### config.mk
export PLATFORM = ihp-sg13g2
export DESIGN_NAME = icache_refill
export DESIGN_NICKNAME = d
export VERILOG_FILES = /design/src/rtl/icache_refill.sv
export SDC_FILE = /design/constraint.sdc
export NUM_CORES = 1
export LEC_CHECK = 0
export BUFFER_PORTS_ARGS = -buffer_cell sg13g2_buf_2
export CAP_MARGIN = 0
export CELL_PAD_IN_SITES_DETAIL_PLACEMENT = 0
export CELL_PAD_IN_SITES_GLOBAL_PLACEMENT = 1
export CORE_UTILIZATION = 25
export CTS_CLUSTER_DIAMETER = 120
export DETAILED_ROUTE_END_ITERATION = 8
export PLACE_DENSITY = 0.48
export SLEW_MARGIN = 0
export SYNTH_ARGS = -nofsm -noshare
export SYNTH_HDL_FRONTEND = slang
export SYNTH_SLANG_ARGS = --single-unit
### constraint.sdc
create_clock -name clk -period 6.11 [get_ports clk]
set_input_delay 1.222 -clock clk [delete_from_list [all_inputs] [get_ports clk]]
set_output_delay 1.222 -clock clk [all_outputs]
set_load 0.01 [all_outputs]
### src/rtl/icache_refill.sv
// Instruction-cache refill engine: owns the instruction memory and
// returns a full 4-word line plus tag after a fixed memory latency.
module icache_refill #(
  parameter int MEM_LATENCY = 4,
  parameter int IMEM_DEPTH  = 32,
  parameter int WORD_W      = 32
) (
  input  logic                  clk,
  input  logic                  reset,
  input  logic                  miss_req,
  input  logic [5:0]            miss_addr,
  input  logic                  imem_we,
  input  logic [4:0]            imem_waddr,
  input  logic [WORD_W-1:0]     imem_wdata,
  output logic                  wr_icache,
  output logic [4*WORD_W-1:0]   wr_line,
  output logic [8:0]            wr_tag,
  output logic                  busy,
  output logic [7:0]            refill_count
);

  typedef enum logic [2:0] {
    IDLE, WAIT, BURST, FILL, COOL
  } state_t;

  localparam logic [3:0] LAT_LAST = 4'(MEM_LATENCY - 1);

  state_t state, nextState;

  logic [WORD_W-1:0] imem [IMEM_DEPTH];
  logic [WORD_W-1:0] lineBuf [3];
  logic [WORD_W-1:0] rdWord;
  logic [2:0]        tag;
  logic [3:0]        latCnt;
  logic [1:0]        beat;
  logic              accept;
  logic              unusedAddrBits;

  assign unusedAddrBits = ^{miss_addr[5], miss_addr[1:0]};

  // COOL also accepts so a held miss repeats every MEM_LATENCY+6 cycles
  assign accept = miss_req && (state == IDLE || state == COOL);
  assign rdWord = imem[{tag, beat}];

  // loader write port; contents survive reset
  always_ff @(posedge clk) begin
    if (imem_we)
      imem[imem_waddr] <= imem_wdata;
  end

  // state register
  always_ff @(posedge clk or posedge reset) begin
    if (reset)
      state <= IDLE;
    else
      state <= nextState;
  end

  // next-state logic
  always_comb begin
    nextState = state;
    unique case (state)
      IDLE:  if (miss_req) nextState = WAIT;
      WAIT:  if (latCnt == LAT_LAST) nextState = BURST;
      BURST: if (beat == 2'd3) nextState = FILL;
      FILL:  nextState = COOL;
      COOL:  nextState = miss_req ? WAIT : IDLE;
      default: nextState = IDLE;
    endcase
  end

  // registered outputs and refill datapath
  always_ff @(posedge clk or posedge reset) begin
    if (reset) begin
      tag          <= '0;
      latCnt       <= '0;
      beat         <= '0;
      lineBuf[0]   <= '0;
      lineBuf[1]   <= '0;
      lineBuf[2]   <= '0;
      wr_icache    <= 1'b0;
      wr_line      <= '0;
      wr_tag       <= '0;
      busy         <= 1'b0;
      refill_count <= '0;
    end else begin
      wr_icache <= (nextState == FILL);
      busy      <= (nextState != IDLE);
      if (accept) begin
        tag    <= miss_addr[4:2];
        latCnt <= '0;
      end else if (state == WAIT) begin
        latCnt <= latCnt + 4'd1;
      end
      if (state == WAIT)
        beat <= '0;
      else if (state == BURST)
        beat <= beat + 2'd1;
      if (state == BURST && beat != 2'd3)
        lineBuf[beat] <= rdWord;
      if (state == BURST && beat == 2'd3) begin
        wr_line <= {rdWord, lineBuf[2], lineBuf[1], lineBuf[0]};
        wr_tag  <= {1'b1, 3'b000, tag, 2'b01};
        if (refill_count != 8'hFF)
          refill_count <= refill_count + 8'd1;
      end
    end
  end

endmodule

==> results of run 1 <==
[sequential cells by signal (all words and copies together) (netlist names)]
register and flops:
latCnt 4, imem 1024, wr_line 128, refill_count 8
tag 3, wr_icache 1, wr_tag 4, beat 2
busy 1, lineBuf 96, state 3
[layout make-up]
cell class,count,area [µm²]
Clock inverter,2,18.1
Antenna cell,1,5.44
Fill cell,27206,301000
Sequential cell,1274,62400
Multi-Input combinational cell,2394,37900
Inverter,6,36.3
Tie cell,1028,7460
Timing Repair Buffer,725,5640
Clock buffer,213,9640
[logic make-up (layout without fill, tap and decap cells)]
family                    count (synthesis)  in the layout  synth area share
other                                     2           1029          0.000136
muxes                                  1455           1455             0.272
xor gates and xnor gates                 10             10           0.00136
AOI/OAI and AO/OA                       469            469            0.0449
and+or+nand+nor                         460            460            0.0373
DFF                                    1274           1274             0.587
buffers and inverters                   496            946            0.0573
[metal layers]
layer,part of all wire,wire (µm),global-route usage,up-vias
Metal2,0.48,124000,0.148,16122
Metal1,-,-,-,17980
Metal5,0,0,0,-
Metal4,0.0066,1690,0.000508,0
Metal3,0.51,132000,0.129,195
[worst min-delay path by stage]
| stage | slack (ns) | to |
|---|---|---|
| 3_3_place_gp | 0.28 | lineBuf[32]$_DFFE_PP0P_ |
| 3_5_place_dp | 0.28 | lineBuf[33]$_DFFE_PP0P_ |
| 4_1_cts | 0.28 | lineBuf[33]$_DFFE_PP0P_ |
| 5_1_grt | 0.30 | lineBuf[33]$_DFFE_PP0P_ |
| 2_1_floorplan | 0.26 | lineBuf[0]$_DFFE_PP0P_ |
| 6_report | 0.28 | lineBuf[33]$_DFFE_PP0P_ |
[worst reg2reg max path, stage by stage (launching register included)]
cell and delay (ns):
dfrbpq_1 0.41, buf_1 0.24, nand2b_1 0.57, nor2_1 0.68, buf_1 0.44, a221oi_1 0.18
o21ai_1 0.21, a22oi_1 0.29, mux2_1 0.18
[metrics by stage]
step           setup slack (ns)  instance area [µm²]  std cells  total power, W
2_1_floorplan             0.455               114000       5192          0.0169
3_3_place_gp               2.41               113000       5427          0.0184
3_5_place_dp               2.46               113000       5427          0.0184
4_1_cts                    2.53               123000       5642          0.0262
5_1_grt                    2.35               123000       5642          0.0270
6_report                   2.79               123000       5643          0.0259
[power by group]
| part | internal (W) | switching, W |
|---|---|---|
| Sequential | 0.0133 | 0.000533 |
| Clock | 0.00507 | 0.00269 |
| Combinational | 0.00191 | 0.00240 |
[cells in the final DEF, fill, tap and decap left out, types with 10 or more instances in the layout]
master and instances:
buf_1 524, a22oi_1 57, a221oi_1 73, a21oi_1 85, mux4_1 129, nand2_1 74, nand2b_1 190, mux2_1 1326
nor2_1 77, buf_16 212, o21ai_1 250, nor2b_1 55, buf_2 199, nand3_1 10, tiehi 1024, nor3_1 21
dfrbpq_1 1274
[cells in the mapped netlist (all sizes together) (6+ instances only)]
cell type	instances
or2	6
nand2b	191
nor2	81
a22oi	57
and2	9
inv	6
nor3	24
a21oi	88
nor2b	55
nand2	74
o21ai	250
dfrbpq	1274
a221oi	73
mux2	1326
mux4	129
nand3	10
buf	490
==> results_dict.tcl, run 1 <==
set metrics [dict create \
    fmax_mhz 301 \
    p_leak_nw 19600 \
    area.growth.synth_to_final_pct 15.7 \
    status "finished with violations" \
    cts_buffer_depth 4 \
    rows 172 \
    path_common_cell "buf_1" \
    synth_ff_type "dfrbpq_1" \
    critPathTopFamily "simple AND/OR/NAND/NOR gates" \
    die_height_um 687 \
    grt_pass1_wl_um 356000 \
    wire_per_inst_um 45.6 \
    viasPerCell 6.08 \
    r2r_end "lineBuf[2]$_DFFE_PP0P_" \
    wl_um 257000 \
    cts_tree "built" \
    startpoint_type "flip-flop" \
    overflow 0 \
    postCtsSetupBuffers 0 \
    antenna_found_initial 4 \
    synth.top_cell.area_share 0.587 \
    clk_pin_slew_ns 0.03 \
    grtUsageTotal 0.0691 \
    seq_area_frac_synth 0.587 \
    synth_area_leaders "dfrbpq_1 (59%), mux2_1 (23%), mux4_1 (4.6%)" \
    r2r_slack_ns 2.79 \
    setup_viol 0 \
    max_slew_margin 0.572 \
    port_buffers 186 \
    insertion_delay_ns 0.45 \
    die-area_um2 472000 \
    ys_warn_count 1 \
    dp_hpwl_um 191000 \
    numCtsBuffers 210 \
    holdWs_ns 0.283 \
    fin_nets 5686 \
    finalCritPeriodShare 0.543 \
    grt_max_degree 17 \
    drtAntennaViolNets 0 \
    violations "fanout limit" \
    initialDrtViolationCount 1260 \
    cts.repair.resized 0 \
    max-cap-violations 0 \
    holdCritStartpoint "lineBuf[33]$_DFFE_PP0P_" \
    synth_area_um2 106000 \
    whs_path_depth 2 \
    final_util 0.290 \
    cp.depth 8 \
    slowest_stage "nor2_1" \
    firstDrtPassIters 5 \
    grt_pass1_vias 37924 \
    clock_sinks 1274 \
    slew_viol_final 0 \
    synth_largest_area_cell "dfrbpq_1" \
    crit_path_max_incr_delay_ns 0.67 \
    drive_gt1_frac 0.0762 \
    worstPathRequired_ns 6.43 \
    coreArea_um2 424000 \
    tightest_slew_ns 1.07 \
    reg2reg_from "tag[0]$_DFFE_PP0P_" \
    drv_fanout 1 \
    startpoint "tag[0]$_DFFE_PP0P_" \
    cp-end-kind "flip-flop" \
    peakVddDrop_v 0.00355 \
    critPathArrivalTime_ns 3.64 \
    cp_max_fo 8 \
    ys_seq_elements 1274 \
    synthCells 4166 \
    rsz0062_at_grt "no" \
    crit_end "lineBuf[2]$_DFFE_PP0P_" \
    start_util 0.251 \
    die_x_um 687 \
    ff2ff_path_depth 8 \
    io_pins 194 \
    drcViolationCount 0 \
    p_per_area_nw_per_um2 211 \
    tapCellCount 0 \
    path_buf_inv 2 \
    crit_chain "buf_1 -> nand2b_1 -> nor2_1 -> buf_1 -> a221oi_1 -> o21ai_1 -> a22oi_1 -> mux2_1" \
    holdBufCountCts 0 \
    tns_ns 0 \
    synth_cell_type_count 36 \
    hold_class "flip-flop to flip-flop" \
    syn_area_per_cell_um2 25.5 \
    min_period_ns 3.32 \
    critPathKind "flip-flop to flip-flop" \
    h-tree-depth 5 \
    vias 34297 \
    clockRootBuffer "buf_16" \
    final_hold_viol_count 0 \
    gp_congestion 0.443 \
    finClkSkew_ns 0.0129 \
]
Power figures use the tool's default switching activity.
==> inputs of run 2 (changes only) <==
Clock period 6.11 ns to 3.31 ns, I/O delays scaled along.
==> results_dict.tcl, run 2 (synthesized netlist as in run 1, its figures left out) <==
set metrics [dict create \
    hold_class "flip-flop to flip-flop" \
    h-tree-depth 5 \
    max-cap-violations 0 \
    wl_um 260000 \
    grt_max_degree 17 \
    whs_path_depth 2 \
    reg2reg_from "tag[0]$_DFFE_PP0P_" \
    cp_max_fo 8 \
    grt_pass1_vias 38529 \
    initialDrtViolationCount 1272 \
    tns_ns 0 \
    startpoint_type "flip-flop" \
    holdWs_ns 0.280 \
    cts_buffer_depth 4 \
    slew_viol_final 0 \
    tapCellCount 0 \
    diodes 0 \
    die-area_um2 472000 \
    die_x_um 687 \
    setup_viol 0 \
    p_leak_nw 19500 \
    dp_hpwl_um 194000 \
    critPathKind "flip-flop to flip-flop" \
    viasPerCell 6.05 \
    rows 172 \
    antenna_found_initial 3 \
    finClkSkew_ns 0.0120 \
    cts.repair.resized 0 \
    rsz0062_at_grt "no" \
    peakVddDrop_v 0.0111 \
    firstDrtPassIters 4 \
    violations "fanout limit" \
    insertion_delay_ns 0.45 \
    clk_pin_slew_ns 0.02 \
    fin_cells 5728 \
    grt_pass1_wl_um 358000 \
    ff2ff_path_depth 8 \
    numCtsBuffers 210 \
    drive_gt1_frac 0.0948 \
    min_period_ns 2.54 \
    startpoint "tag[0]$_DFFE_PP0P_" \
    critPathArrivalTime_ns 2.86 \
    wire_per_inst_um 45.3 \
    final_hold_viol_count 0 \
    cts_tree "built" \
    p_per_area_nw_per_um2 387 \
    status "finished with violations" \
    finalCritPeriodShare 0.767 \
    holdBufCountCts 0 \
    grtUsageTotal 0.0697 \
    drtAntennaViolNets 0 \
    reg.largest.list "imem: 1024 flops, wr_line: 128 flops, lineBuf: 96 flops" \
    top_register "imem" \
    fin_nets 5771 \
    layout_common_cells "mux2_1 (1326), dfrbpq_1 (1274), tiehi (1024)" \
    coreArea_um2 424000 \
    cp-end-kind "flip-flop" \
    max_slew_margin 0.590 \
    largest_reg_flops 1024 \
    vias 34627 \
    holdCritStartpoint "lineBuf[64]$_DFFE_PP0P_" \
    gp_congestion 0.442 \
    drcViolationCount 0 \
    postCtsSetupBuffers 0 \
    port_buffers 186 \
    io_pins 194 \
    fmax_mhz 394 \
    area.growth.synth_to_final_pct 16.7 \
    clock_sinks 1274 \
    start_util 0.251 \
    worstPathRequired_ns 3.63 \
    tightest_slew_ns 1.03 \
    final_common_cell "mux2_1" \
    clockRootBuffer "buf_16" \
    overflow 0 \
    drv_fanout 1 \
    die_height_um 687 \
    placedCellCount 5512 \
]
-- run 2: cell count changes in the layout (fill, tap and decap cells not counted) --
cell,change
antennanp,-1
inv_1,+1
inv_2,+1
buf_1,-28
buf_8,+7
buf_4,+20
buf_2,+85
-- run 2: metrics by stage --
step | power (W) | instance area [µm²] | utilization | setup slack (ns)
floorplan | 0.0312 | 114000 | - | 0.302
global placement | 0.0341 | 114000 | 0.270 | 0.585
finish | 0.0480 | 124000 | 0.293 | 0.770
CTS | 0.0485 | 124000 | 0.293 | 0.659
detailed placement | 0.0341 | 114000 | 0.270 | 0.561
global route | 0.0499 | 124000 | 0.293 | 0.495
-- run 2: area by class of cell --
class	instances	area [µm²]
Fill cell	27182	300000
Clock inverter	4	29.0
Clock buffer	212	9620
Tie cell	1028	7460
Sequential cell	1274	62400
Multi-Input combinational cell	2394	37900
Inverter	6	38.1
Timing Repair Buffer	810	6680
-- run 2: routing by layer --
layer	global-route usage	wire length [µm]	part of all wire
Metal2	0.148	125000	0.48
Metal3	0.131	133000	0.51
Metal4	0.0000861	1200	0.0046
Metal5	0	49	0.00019
-- run 2: worst max-delay path, stage by stage, from the launching register on --
cell and delay, ns:
dfrbpq_1 0.25, nand2b_1 0.41, nor2_1 0.42, buf_1 0.46, a221oi_1 0.17, o21ai_1 0.22
a22oi_1 0.13, buf_1 0.19, mux2_1 0.16
-- run 2: power breakdown --
group / internal (W) / total [W] / switching, W
clock: 0.00933 / 0.0143 / 0.00499
sequential: 0.0246 / 0.0256 / 0.000980
combinational: 0.00363 / 0.00808 / 0.00445
total: 0.0375 / 0.0480 / 0.0104
-- run 2: worst paths after layout --
kind / to / slack [ns]
max in group asynchronous: lineBuf[71]$_DFFE_PP0P_ / 1.90
worst min-delay path: lineBuf[64]$_DFFE_PP0P_ / 0.28
worst max register to register: lineBuf[79]$_DFFE_PP0P_ / 0.77
worst max-delay path: lineBuf[79]$_DFFE_PP0P_ / 0.77
min in group asynchronous: wr_tag[0]$_DFFE_PP0P_ / 0.68
worst min register to register: lineBuf[64]$_DFFE_PP0P_ / 0.28
